## src/rtl/alu_pkg.sv

```systemverilog
// Shared ALU definitions for the serial subtract path.
//   - FSM state encoding (IDLE/RUN/DONE)
//   - default operand width and slice width, slice-count derivation
//   - op encoding for the optional add mode (SUB_SERIAL_ADD_MODE_EN)
package alu_pkg;

  typedef logic [1:0] state_t;

  localparam state_t IDLE = 2'd0;
  localparam state_t RUN  = 2'd1;
  localparam state_t DONE = 2'd2;

  localparam int DEF_WIDTH   = 32;
  localparam int DEF_SLICE_W = 8;

  localparam logic OP_SUB = 1'b0;
  localparam logic OP_ADD = 1'b1;

  // WIDTH is expected to be an integer multiple of SLICE_W.
  function automatic int nslice(input int width, input int slice_w);
    return width / slice_w;
  endfunction

  localparam int DEF_NSLICE = DEF_WIDTH / DEF_SLICE_W;

endpackage

```

## src/rtl/sub_serial_32_bit_if.sv

```systemverilog
// Operand/result handshake bundle for sub_serial_32_bit.
//   in_valid/in_ready + a, b, bin (+ op with SUB_SERIAL_ADD_MODE_EN): operand side
//   out_valid/out_ready + diff, bout, ovf, zero:                     result side
// master = producer/consumer around the block, slave = the block itself.
interface sub_serial_32_bit_if #(parameter int WIDTH = 32);
  logic             in_valid;
  logic             in_ready;
  logic [WIDTH-1:0] a;
  logic [WIDTH-1:0] b;
  logic             bin;
`ifdef SUB_SERIAL_ADD_MODE_EN
  logic             op;
`endif
  logic             out_valid;
  logic             out_ready;
  logic [WIDTH-1:0] diff;
  logic             bout;
  logic             ovf;
  logic             zero;

`ifdef SUB_SERIAL_ADD_MODE_EN
  modport master (output in_valid, a, b, bin, op, out_ready,
                  input  in_ready, out_valid, diff, bout, ovf, zero);
  modport slave  (input  in_valid, a, b, bin, op, out_ready,
                  output in_ready, out_valid, diff, bout, ovf, zero);
`else
  modport master (output in_valid, a, b, bin, out_ready,
                  input  in_ready, out_valid, diff, bout, ovf, zero);
  modport slave  (input  in_valid, a, b, bin, out_ready,
                  output in_ready, out_valid, diff, bout, ovf, zero);
`endif
endinterface

```

## src/rtl/sub_serial_32_bit_slice.sv

```systemverilog
// slice_addsub: combinational W-bit adder slice.
//   x, y_in : addends (caller pre-inverts y for subtraction)
//   cin     : carry in
//   sum     : x + y_in + cin (low W bits)
//   cout    : carry out of the slice
module slice_addsub #(
  parameter int W = 8
) (
  input  logic [W-1:0] x,
  input  logic [W-1:0] y_in,
  input  logic         cin,
  output logic [W-1:0] sum,
  output logic         cout
);
  assign {cout, sum} = {1'b0, x} + {1'b0, y_in} + {{W{1'b0}}, cin};
endmodule

```

## src/rtl/sub_serial_32_bit.sv

```systemverilog
// sub_serial_32_bit: multi-cycle two's-complement subtractor.
// Computes diff = a - b - bin one SLICE_W-bit slice per clock, LS slice first,
// carrying the inter-slice carry in a register (carry form: borrow = ~carry).
//   clk, rst_n : clock, asynchronous active-low reset
//   bus        : sub_serial_32_bit_if.slave (operand and result handshakes)
// Optional: define SUB_SERIAL_ADD_MODE_EN to add an op input (1 = add, 0 = sub).
module sub_serial_32_bit
  import alu_pkg::*;
#(
  parameter int WIDTH   = DEF_WIDTH,
  parameter int SLICE_W = DEF_SLICE_W
) (
  input  logic                clk,
  input  logic                rst_n,
  sub_serial_32_bit_if.slave  bus
);
  localparam int NSLICE = nslice(WIDTH, SLICE_W);
  localparam int CW     = (NSLICE > 1) ? $clog2(NSLICE) : 1;
  localparam logic [CW-1:0] LAST = CW'(NSLICE - 1);
  localparam int MSB    = WIDTH - 1;

  state_t            state_q, state_d;
  logic [CW-1:0]     cnt_q;
  logic [WIDTH-1:0]  a_q, b_q, diff_q, diff_nx;
  logic              c_q, bout_q, ovf_q, zero_q;
  logic              op_q, op_in, sub;
  logic              accept, cin0;
  int                base;
  logic [SLICE_W-1:0] x, y, sum;
  logic              cout;

  // ---- FSM: state register ----
  always_ff @(posedge clk or negedge rst_n) begin
    if (!rst_n) state_q <= IDLE;
    else        state_q <= state_d;
  end

  // ---- FSM: next state ----
  always_comb begin
    state_d = state_q;
    case (state_q)
      IDLE:    if (bus.in_valid)    state_d = RUN;
      RUN:     if (cnt_q == LAST)   state_d = DONE;
      DONE:    if (bus.out_ready)   state_d = IDLE;
      default:                      state_d = IDLE;
    endcase
  end

  // ---- FSM: outputs ----
  always_comb begin
    bus.in_ready  = (state_q == IDLE);
    bus.out_valid = (state_q == DONE);
  end

  assign accept = (state_q == IDLE) && bus.in_valid;

`ifdef SUB_SERIAL_ADD_MODE_EN
  assign op_in = bus.op;
`else
  assign op_in = OP_SUB;
`endif

  // Initial carry: subtraction feeds ~bin (a + ~b + 1 - bin), addition feeds bin.
  assign cin0 = (op_in == OP_SUB) ? ~bus.bin : bus.bin;
  assign sub  = (op_q == OP_SUB);

  always_comb begin
    base    = int'(cnt_q) * SLICE_W;
    x       = a_q[base +: SLICE_W];
    y       = sub ? ~b_q[base +: SLICE_W] : b_q[base +: SLICE_W];
    diff_nx = diff_q;
    diff_nx[base +: SLICE_W] = sum;
  end

  slice_addsub #(.W(SLICE_W)) u_slice (
    .x    (x),
    .y_in (y),
    .cin  (c_q),
    .sum  (sum),
    .cout (cout)
  );

  // ---- datapath ----
  always_ff @(posedge clk or negedge rst_n) begin
    if (!rst_n) begin
      a_q    <= '0;
      b_q    <= '0;
      op_q   <= OP_SUB;
      c_q    <= 1'b0;
      cnt_q  <= '0;
      diff_q <= '0;
      bout_q <= 1'b0;
      ovf_q  <= 1'b0;
      zero_q <= 1'b0;
    end else if (accept) begin
      a_q   <= bus.a;
      b_q   <= bus.b;
      op_q  <= op_in;
      c_q   <= cin0;
      cnt_q <= '0;
    end else if (state_q == RUN) begin
      diff_q <= diff_nx;
      c_q    <= cout;
      cnt_q  <= cnt_q + 1'b1;
      if (cnt_q == LAST) begin
        // Flags use diff_nx so the top slice written this cycle is included.
        bout_q <= sub ? ~cout : cout;
        ovf_q  <= sub ? ((a_q[MSB] != b_q[MSB]) && (diff_nx[MSB] != a_q[MSB]))
                      : ((a_q[MSB] == b_q[MSB]) && (diff_nx[MSB] != a_q[MSB]));
        zero_q <= (diff_nx == '0);
      end
    end
  end

  assign bus.diff = diff_q;
  assign bus.bout = bout_q;
  assign bus.ovf  = ovf_q;
  assign bus.zero = zero_q;

endmodule

```

## src/flat_wrapper.sv

```systemverilog
// flat-port wrapper written by rule: the top's interface ports become plain ports
module sub_serial_32_bit_flat import alu_pkg::*;
#(
  parameter int WIDTH   = DEF_WIDTH,
  parameter int SLICE_W = DEF_SLICE_W
)
  (clk, rst_n, bus_in_valid, bus_a, bus_b, bus_bin, bus_out_ready, bus_in_ready, bus_out_valid, bus_diff, bus_bout, bus_ovf, bus_zero);
  sub_serial_32_bit_if #(.WIDTH(WIDTH)) bus_i ();
  input  logic clk;
  input  logic rst_n;
  input wire logic [$bits(bus_i.in_valid)-1:0] bus_in_valid;
  input wire logic [$bits(bus_i.a)-1:0] bus_a;
  input wire logic [$bits(bus_i.b)-1:0] bus_b;
  input wire logic [$bits(bus_i.bin)-1:0] bus_bin;
  input wire logic [$bits(bus_i.out_ready)-1:0] bus_out_ready;
  output wire logic [$bits(bus_i.in_ready)-1:0] bus_in_ready;
  output wire logic [$bits(bus_i.out_valid)-1:0] bus_out_valid;
  output wire logic [$bits(bus_i.diff)-1:0] bus_diff;
  output wire logic [$bits(bus_i.bout)-1:0] bus_bout;
  output wire logic [$bits(bus_i.ovf)-1:0] bus_ovf;
  output wire logic [$bits(bus_i.zero)-1:0] bus_zero;
  assign bus_i.in_valid = bus_in_valid;
  assign bus_i.a = bus_a;
  assign bus_i.b = bus_b;
  assign bus_i.bin = bus_bin;
  assign bus_i.out_ready = bus_out_ready;
  assign bus_in_ready = bus_i.in_ready;
  assign bus_out_valid = bus_i.out_valid;
  assign bus_diff = bus_i.diff;
  assign bus_bout = bus_i.bout;
  assign bus_ovf = bus_i.ovf;
  assign bus_zero = bus_i.zero;
  sub_serial_32_bit #(.WIDTH(WIDTH), .SLICE_W(SLICE_W)) u_core (.clk(clk), .rst_n(rst_n), .bus(bus_i));
endmodule
```

## config.mk

```make
export PLATFORM = asap7
export DESIGN_NAME = sub_serial_32_bit_flat
export DESIGN_NICKNAME = d
export VERILOG_FILES = /design/src/rtl/alu_pkg.sv /design/src/rtl/sub_serial_32_bit_if.sv /design/src/rtl/sub_serial_32_bit_slice.sv /design/src/rtl/sub_serial_32_bit.sv /design/src/flat_wrapper.sv
export SDC_FILE = /design/constraint.sdc
export NUM_CORES = 1
export LEC_CHECK = 0
export BUFFER_PORTS_ARGS = -buffer_cell BUFx2_ASAP7_75t_R
export CORE_MARGIN = 3
export CORE_UTILIZATION = 52
export CORNER = BC
export CTS_CLUSTER_DIAMETER = 50
export DETAILED_ROUTE_END_ITERATION = 7
export PLACE_DENSITY = 0.89
export SLEW_MARGIN = 20
export SYNTH_ARGS = -nofsm -noshare
export SYNTH_HDL_FRONTEND = slang
export SYNTH_HIERARCHICAL = 1
export SYNTH_MINIMUM_KEEP_SIZE = 0
export SYNTH_SLANG_ARGS = --single-unit
```

## constraint.sdc

```tcl
# times in ps, capacitances in fF
create_clock -name clk -period 380 [get_ports clk]
set_input_delay 76 -clock clk [delete_from_list [all_inputs] [get_ports clk]]
set_output_delay 76 -clock clk [all_outputs]
set_load 3 [all_outputs]
```

==> metrics.yaml, run 1 <==
status:
  status: "complete, but fails checks"
  failed_checks: "negative setup slack"
routing:
  drc_errors: 0
  wl_mm: 1.92
  drtIter0Drc: 172
  drt-vias-per-instance: 6.84
  ant_nets: 0
  vias: 6139
  wl_per_cell_um: 2.14
  first_pass_iters: 4
worst_setup_path:
  startpoint_type: "register"
  slowest_stage: "DFFASRHQNx1"
  critPathKind: "reg -> reg"
  worstPathMaxFanout: 7
  cp_cell_sequence: "BUFx3 > AND2x4 > AO21x1 > OR2x2 > OA21x2 > FAx1 > INVx3 > FAx1 > INVx1 > MAJx2 > MAJx2 > AO21x1 > XOR2x2 > OR4x1 > INVx1 > AND5x1 > OA211x2 > AO32x2"
  required_ps: 417
  max_stage_delay_ps: 46
  crit_family: "compound AO/OA/AOI/OAI gates"
  path_buf_inv: 4
  critPathCaptureType: "register"
  crit_arrival_ps: 423
floorplanning:
  start_util_pct: 54.1
  coreArea_um2: 152
  die_w_um: 18.6
  die_y_um: 18.6
  dieArea_um2: 345
  ios: 106
  rows: 45
synthesis:
  synth_compound_area_share_pct: 22.1
  synth-adder-area-share_pct: 1.61
  ys_types: 35
  yosys_register_bits: 104
  synthXorXnorAreaFrac_pct: 2.35
  yosys.area_share.simple_pct: 19.1
  synth_ff_type: "DFFASRHQNx1"
  yosysWarningCount: 34
  async_reset_ff_share_pct: 100
  yosysSeqAreaShare_pct: 47.9
  synth_comb_area_leader: "compound AO/OA/AOI/OAI gates"
  synth_area_um2: 82.3
  synthCells: 592
  syn_area_per_cell_um2: 0.139
global_route:
  grt_usage_pct: 6.67
  grt_first_pass_wirelength_mm: 2.93
  grt_pass1_vias: 5519
  grt_max_degree: 105
  overflow: 0
flow_run:
  drv_cap: 0
timing:
  worst_slew_pin_slew_ps: 222
  rsz0062_at_grt: "true"
  skew_ps: 3.98
  relSlewSlack_pct: 30.6
  finalMaxSlewViolations: 0
  min_period_ps: 386
  hold_viol: 0
  finalSetupViolations: 1
  period_share_pct: 102
  finalWorstSetupSlack_ps: -5.95
  max_freq_mhz: 2590
layout:
  final_common_cell: "AO21x1"
  antenna_cells: 0
  final_cells: 898
  area_delta_synth_final_pct: 19.9
  final_nets: 874
  layout-drive-gt1-share_pct: 31.8
  fill_cells: 806
  layout_common_cells: "AO21x1, BUFx2, DFFASRHQNx1, TIEHIx1, NOR2x1"
clocking:
  cts_tree: "done"
  clock-sinks: 104
  path_clk_slew_ps: 24
  clockBufferDepth: 2
  cts_buffers: 9
  h-tree-depth: 3
  clkLatencyLatePin_ps: 51
  cts_hold_buf: 0
  clockRootBuffer: "BUFx4"
worst_hold_path:
  hold_path.class: "in -> reg"
placement:
  hpwl_mm: 1.49
  place_congestion: 0.558
  dp.cells: 881
  portBuffers: 105
[through the flow]
step	setup TNS [ps]	setup WS (ps)	hold WS [ps]	cell area, µm²	utilization [%]
after detailed placement	-3.75	-3.75	48.4	97.0	63.7
final	-5.95	-5.95	34.2	98.7	64.9
after CTS	-4.91	-4.91	33.0	98.6	64.8
after global placement	0	0.610	47.9	97.0	63.7
after floorplan	-35.4	-35.4	50.8	87.0	-
after global routing	-15.4	-15.4	31.0	98.7	64.9
[cells by family (layout without fill, tap and decap cells)]
family | after synthesis | in the layout
compound gates | 188 | 188
simple gates | 176 | 176
flops | 104 | 104
buf+inv | 102 | 215
xor+xnor | 12 | 12
fa+ha+maj | 9 | 9
other cells | 1 | 104
[timing repair]
action / 4_1_cts / 5_1_grt
pin swaps: 8 / 3
setup endpoints to repair: 1 / 1
setup buffers: 0 / 1
gates resized for setup: 1 / 0
[Yosys cell counts, types with 3 or more instances]
cell / instances / area (µm²)
AND4x1: 4 / 0.408
OR3x1: 7 / 0.612
OAI21x1: 9 / 1.05
BUFx2: 29 / 2.11
NAND2x1: 17 / 1.49
OA211x2: 13 / 1.52
BUFx3: 3 / 0.262
AND2x2: 33 / 2.89
OR2x2: 16 / 1.40
INVx1: 65 / 2.84
DFFASRHQNx1: 104 / 39.4
AO32x1: 7 / 0.816
AO21x1: 126 / 11.0
OR4x1: 4 / 0.408
AND3x1: 13 / 1.14
NOR2x1: 76 / 6.65
OA21x2: 22 / 2.25
MAJx2: 7 / 0.919
XOR2x2: 9 / 1.44
AO22x1: 6 / 0.787
[worst paths after layout]
kind / from / endpoint / slack, ps / cells after the start
min in group asynchronous: rst_n / u_core/b_q[26]$_DFFE_PN0P_ / 45 / 2
setup reg to reg: u_core/cnt_q[0]$_DFFE_PN0P_ / u_core/bus.zero$_DFFE_PN0P_ / -6 / 18
setup / recovery: u_core/cnt_q[0]$_DFFE_PN0P_ / u_core/bus.zero$_DFFE_PN0P_ / -6 / 18
hold reg to reg: u_core/bus.diff[31]$_DFFE_PN0P_ / u_core/bus.diff[31]$_DFFE_PN0P_ / 49 / 2
max in group asynchronous: rst_n / u_core/bus.diff[27]$_DFFE_PN0P_ / 269 / 2
hold / removal: bus_a[13] / u_core/a_q[13]$_DFFE_PN0P_ / 34 / 2
[flip-flops by register name, summed over array words and instances, names as in the netlist]
name	cells
u_core/a_q	32
u_core/b_q	32
u_core/bus.diff	32
u_core/cnt_q	2
u_core/state_q	2
u_core/bus.bout	1
u_core/bus.ovf	1
u_core/bus.zero	1
u_core/c_q	1
[layer usage]
| layer | wire, µm | up-vias | global-route usage (%) |
|---|---|---|---|
| M4 | 277 | 83 | 3.52 |
| M6 | 0 | 0 | 0 |
| M5 | 151 | 2 | 3.79 |
| M7 | 0 | - | 0 |
| M2 | 616 | 3323 | 13.6 |
| M3 | 876 | 464 | 12.1 |
| M1 | - | 2267 | - |
[final cells by class]
class                   count  area, µm²  area share [%]
clock buffers               9      0.919           0.930
clock inverters             7      0.671           0.679
inverters                  68       3.05            3.09
multi-input cells         385       37.3            37.8
flip-flops and latches    104       39.4            39.9
well taps                  90       2.62            2.66
tie cells                 104       4.55            4.61
repair buffers            131       10.2            10.3
Power of run 1 is not shown: default switching activity piles up to over one toggle a cycle in this logic, so the estimate is an artifact.
==> run 2: changes to the inputs <==
Settings changed: MAX_ROUTING_LAYER set to M5, RECOVER_POWER set to 25.
==> run 2 against run 1 <==
  * The run still ends with negative setup slack unresolved
  * Utilization up 0.077 points
  * Maximum frequency up 0.43%
  * Register-to-register slack better by 2 ps
  * Count of clock-buffer cells in the layout up 3
  * Clock skew up 0.63 ps
  * Cell count down 0.11%
  * Worst setup slack better by 1.6 ps
  * Critical path type unchanged
==> metrics.yaml, run 2 (synthesized netlist as in run 1, its figures left out) <==
floorplanning:
  rows: 45  # unchanged
  ios: 106  # unchanged
  die_y_um: 18.6  # unchanged
  start_util_pct: 54.1  # unchanged
  dieArea_um2: 345  # unchanged
  coreArea_um2: 152  # unchanged
  die_w_um: 18.6  # unchanged
worst_hold_path:
  min_from: "bus_a[4]"
  hold_path.class: "in -> reg"
clocking:
  clock-sinks: 104  # unchanged
  h-tree-depth: 3  # unchanged
  cts_buffers: 9  # unchanged
  cts_setup_buffers: 0  # unchanged
  cts_hold_buf: 0  # unchanged
  clockRootBuffer: "BUFx4"
  clkLatencyLatePin_ps: 51  # about the same
  path_clk_slew_ps: 24  # about the same
  clockBufferDepth: 2  # unchanged
  cts_tree: "done"
worst_setup_path:
  reg2reg_to: "u_core/bus.zero$_DFFE_PN0P_"
  crit_arrival_ps: 423  # about the same
  r2r_setup_slack_ps: -4  # +2 ps
  critPathKind: "reg -> reg"
  startpoint_type: "register"
  reg2reg_depth: 18  # unchanged
  r2r-start: "u_core/cnt_q[0]$_DFFE_PN0P_"
  worstPathMaxFanout: 7  # unchanged
  required_ps: 419  # +2 ps
  crit_path_end: "u_core/bus.zero$_DFFE_PN0P_"
  startpoint: "u_core/cnt_q[0]$_DFFE_PN0P_"
  critPathCaptureType: "register"
placement:
  hpwl_mm: 1.49  # about the same
  place_congestion: 0.593  # +6.3%
  pre_cts_slack_ps: -4.31  # -0.557 ps
  portBuffers: 105  # unchanged
timing:
  skew_ps: 4.61  # +0.626 ps
  min_period_ps: 384  # -1.64 ps
  relSlewSlack_pct: 21.4  # -9.2 points
  rsz0062_at_grt: "true"
  worst_slew_pin_slew_ps: 251  # +29.4 ps
  finalSetupViolations: 1  # unchanged
  period_share_pct: 101  # -0.43 points
  finalWorstSetupSlack_ps: -4.31  # +1.64 ps
  finalMaxSlewViolations: 0  # unchanged
  max_freq_mhz: 2600  # +0.43%
  hold_viol: 0  # unchanged
status:
  status: "complete, but fails checks"
  failed_checks: "negative setup slack"
layout:
  final_common_cell: "AO21x1"
  antenna_cells: 0  # unchanged
  final_nets: 873  # -0.11%
  area_delta_synth_final_pct: 20.0
  layout_common_cells: "AO21x1, BUFx2, DFFASRHQNx1, TIEHIx1, NOR2x1"
  layout-drive-gt1-share_pct: 31.7  # -0.085 points
  fill_cells: 766  # -5.0%
global_route:
  grt_usage_pct: 8.73  # +2.1 points
  grt_max_degree: 105  # unchanged
  grt_pass1_vias: 5530  # +0.20%
  grt_first_pass_wirelength_mm: 2.96  # +0.75%
  overflow: 0  # unchanged
routing:
  dr_wl_m3_um: 899  # +2.6%
  ant_nets: 0  # unchanged
  wl_per_cell_um: 2.15  # +0.58%
  drtIter0Drc: 209  # +22%
  m2_length_um: 628  # +1.9%
  vias: 6050  # -1.4%
  wl_mm: 1.93  # +0.47%
  wl_m4_um: 270  # -2.5%
  first_pass_iters: 4  # unchanged
  drt-vias-per-instance: 6.74  # -1.3%
  drc_errors: 0  # unchanged
flow_run:
  drv_cap: 0  # unchanged
-- run 2: cell count changes in the layout (fill, tap and decap cells not counted), sizes merged --
cell,previous run,this run
INV,75,72
BUF,140,142
-- run 2: per-layer routing --
metal	vias to the layer above	global-route usage, %	share of wire (%)
M2	3272	13.7	33
M3	432	12.6	47
M5	0	3.08	6.8
M4	81	3.72	14
M1	2265	-	-
M7	-	-	0
M6	0	-	0
-- run 2: worst min path at each step --
stage	slack, ps	cells past startpoint	end
6_report	34	2	u_core/a_q[4]$_DFFE_PN0P_
2_1_floorplan	51	2	u_core/a_q[10]$_DFFE_PN0P_
3_3_place_gp	48	2	u_core/bus.diff[31]$_DFFE_PN0P_
3_5_place_dp	49	2	u_core/bus.diff[31]$_DFFE_PN0P_
5_1_grt	32	2	u_core/a_q[4]$_DFFE_PN0P_
4_1_cts	33	2	u_core/a_q[13]$_DFFE_PN0P_
-- run 2: worst max-delay path: stages, from the launching register on --
cell and delay, ps:
DFFASRHQNx1 46, BUFx3 20, AND2x4 14, AO21x1 15, OR2x2 16, OA21x2 14, FAx1 22, INVx3 10
FAx1 20, INVx1 11, MAJx2 21, MAJx2 21, AO21x1 17, XOR2x2 26, OR4x1 26, INVx1 6
AND5x1 25, OA211x2 20, AO32x2 20
-- run 2: per-stage QoR --
stage | setup TNS, ps | cells | instance area, µm² | util (%) | hold WS [ps]
finish | -4.31 | 897 | 98.9 | 64.9 | 34.1
global route | -14.7 | 897 | 98.9 | 64.9 | 31.7
CTS | -4.14 | 896 | 98.9 | 64.9 | 33.5
detailed placement | -4.31 | 880 | 96.9 | 63.6 | 48.7
global placement | 0 | 880 | 96.9 | 63.6 | 47.8
floorplan | -35.4 | 695 | 87.0 | - | 50.8
-- run 2: repair_timing --
action | 4_1_cts | 5_1_grt
setup endpoints to repair | 1 | 1
pin swaps | 8 | 2
resized for setup | 1 | 0
-- run 2: cell type report --
cell class	count	area, µm²	share of cell area [%]
clock buffer	12	1.56	1.58
clock inverter	4	0.379	0.383
inverter	68	3.05	3.08
multi-input combinational	385	37.3	37.8
sequential	104	39.4	39.9
tap	90	2.62	2.65
tie	104	4.55	4.60
timing repair buffer	130	9.93	10.0
Power of run 2 is left out for the same reason.
==> run 3: changes to the inputs <==
Settings changed: PLACE_DENSITY 0.89 to 0.79, REMOVE_ABC_BUFFERS set to 1.
==> run 3 against run 2 <==
  * The run still ends with negative setup slack unresolved
  * Highest routed layer unchanged
  * Non-clock buffer count up 4
  * Count of clock-buffer cells in the layout is the same
  * Flip-flop and latch count unchanged
==> metrics.yaml, run 3 (synthesized netlist as in run 1, its figures left out) <==
status:
  status: "complete, but fails checks"
  failed_checks: "negative setup slack"
worst_setup_path:
  required_ps: 416  # -2 ps
  startpoint_type: "register"
  crit_arrival_ps: 421  # -2 ps
  critPathCaptureType: "register"
  critPathKind: "reg -> reg"
  worstPathMaxFanout: 6  # -1
floorplanning:
  die_w_um: 18.6  # unchanged
  start_util_pct: 54.1  # unchanged
  ios: 106  # unchanged
  dieArea_um2: 345  # unchanged
  die_y_um: 18.6  # unchanged
  rows: 45  # unchanged
  coreArea_um2: 152  # unchanged
placement:
  place_congestion: 0.598  # +0.84%
  portBuffers: 105  # unchanged
  hpwl_mm: 1.51  # +1.2%
timing:
  min_period_ps: 385  # +0.618 ps
  finalHoldWorstSlack_ps: 28.5  # -5.64 ps
  finalSetupViolations: 1  # unchanged
  relSlewSlack_pct: 8.55  # -13 points
  finalMaxSlewViolations: 0  # unchanged
  worst_slew_pin_slew_ps: 293  # +41.2 ps
  hold_viol: 0  # unchanged
  rsz0062_at_grt: "true"
  skew_ps: 3.68  # -0.925 ps
  finalWorstSetupSlack_ps: -4.93  # -0.618 ps
  max_freq_mhz: 2600  # -0.16%
  period_share_pct: 101  # +0.16 points
worst_hold_path:
  hold_path.class: "in -> async"
clocking:
  cts_buffers: 9  # unchanged
  clkLatencyLatePin_ps: 50  # -2 ps
  clockRootBuffer: "BUFx4"
  cts_tree: "done"
  clockBufferDepth: 2  # unchanged
  h-tree-depth: 3  # unchanged
  clock-sinks: 104  # unchanged
  path_clk_slew_ps: 22  # -2 ps
global_route:
  grt_max_degree: 89  # -15%
  grt_first_pass_wirelength_mm: 2.96  # +0.27%
  grt_pass1_vias: 5604  # +1.3%
  overflow: 0  # unchanged
  grt_usage_pct: 8.67  # -0.067 points
layout:
  regArea_um2: 39.4  # unchanged
  layout-drive-gt1-share_pct: 31.9  # +0.17 points
  multiInputGateArea_um2: 37.3  # unchanged
  final_common_cell: "AO21x1"
  final_nets: 877  # +0.46%
  antenna_cells: 0  # unchanged
  area_delta_synth_final_pct: 20.2
  layout_common_cells: "AO21x1, BUFx2, DFFASRHQNx1, TIEHIx1, NOR2x1"
  fill_cells: 838  # +9.4%
routing:
  drtIter0Drc: 137  # -34%
  drt-vias-per-instance: 6.71  # -0.55%
  ant_nets: 0  # unchanged
  wl_per_cell_um: 2.14  # -0.58%
  wl_mm: 1.92  # -0.36%
  vias: 6030  # -0.33%
  drc_errors: 0  # unchanged
  first_pass_iters: 4  # unchanged
flow_run:
  drv_cap: 0  # unchanged
[run 3: final timing paths]
check                                                     start                              end  slack [ps]  cells past startpoint
max in group asynchronous                                 rst_n        u_core/a_q[0]$_DFFE_PN0P_         198                      2
worst min-delay path                                      rst_n  u_core/bus.diff[19]$_DFFE_PN0P_          28                      1
worst min register to register  u_core/bus.diff[31]$_DFFE_PN0P_  u_core/bus.diff[31]$_DFFE_PN0P_          49                      2
min in group clk                                      bus_a[21]       u_core/a_q[21]$_DFFE_PN0P_          36                      2
worst max register to register      u_core/cnt_q[0]$_DFFE_PN0P_      u_core/bus.zero$_DFFE_PN0P_          -5                     18
worst max-delay path                u_core/cnt_q[0]$_DFFE_PN0P_      u_core/bus.zero$_DFFE_PN0P_          -5                     18
[run 3: cell type report]
cell class	instances	area share [%]
timing repair buffer	134	10.5
multi-input combinational	385	37.7
sequential	104	39.8
inverter	68	3.11
clock inverter	2	0.177
clock buffer	12	1.41
tie	104	4.59
tap	90	2.65
[run 3: critical path, cell delays in order (launching register included)]
cell	delay, ps
DFFASRHQNx1	46
BUFx3	21
NAND2x1	7
OA211x2	25
AO21x1	21
FAx1	25
INVx3	10
FAx1	22
INVx1	11
MAJx2	21
MAJx2	20
AO21x1	16
XOR2x2	23
BUFx3	15
OR4x1	22
INVx1	6
AO32x1	17
OA211x2	20
AO32x2	20
[run 3: what timing repair did]
item / 4_1_cts / 5_1_grt
resized for setup: 3 / 0
setup endpoints to repair: 1 / 1
setup buffers: 3 / 2
hold buffers: 0 / 0
pin swaps: 6 / 5
[run 3: layer usage]
metal / vias up / part of all wire [%] / global-route usage, % / wire length [µm]
M1: 2272 / - / - / -
M2: 3299 / 34 / 13.7 / 654
M3: 386 / 46 / 12.3 / 883
M4: 73 / 13 / 3.60 / 259
M5: 0 / 6.5 / 3.28 / 125
M6: 0 / 0 / - / 0
M7: - / 0 / - / 0
[run 3: per-stage QoR]
step | setup TNS (ps) | cell area [µm²] | worst slack, ps | std cells | util (%)
floorplan | -6631 | 84.2 | -152 | 661 | -
global placement | -0.00444 | 97.0 | -0.00444 | 880 | 63.7
detailed placement | -4.81 | 97.0 | -4.81 | 880 | 63.7
CTS | -4.87 | 98.9 | -4.87 | 897 | 65.0
global route | -13.1 | 99.0 | -13.1 | 899 | 65.0
finish | -4.93 | 99.0 | -4.93 | 899 | 65.0
Power of run 3 is left out for the same reason.
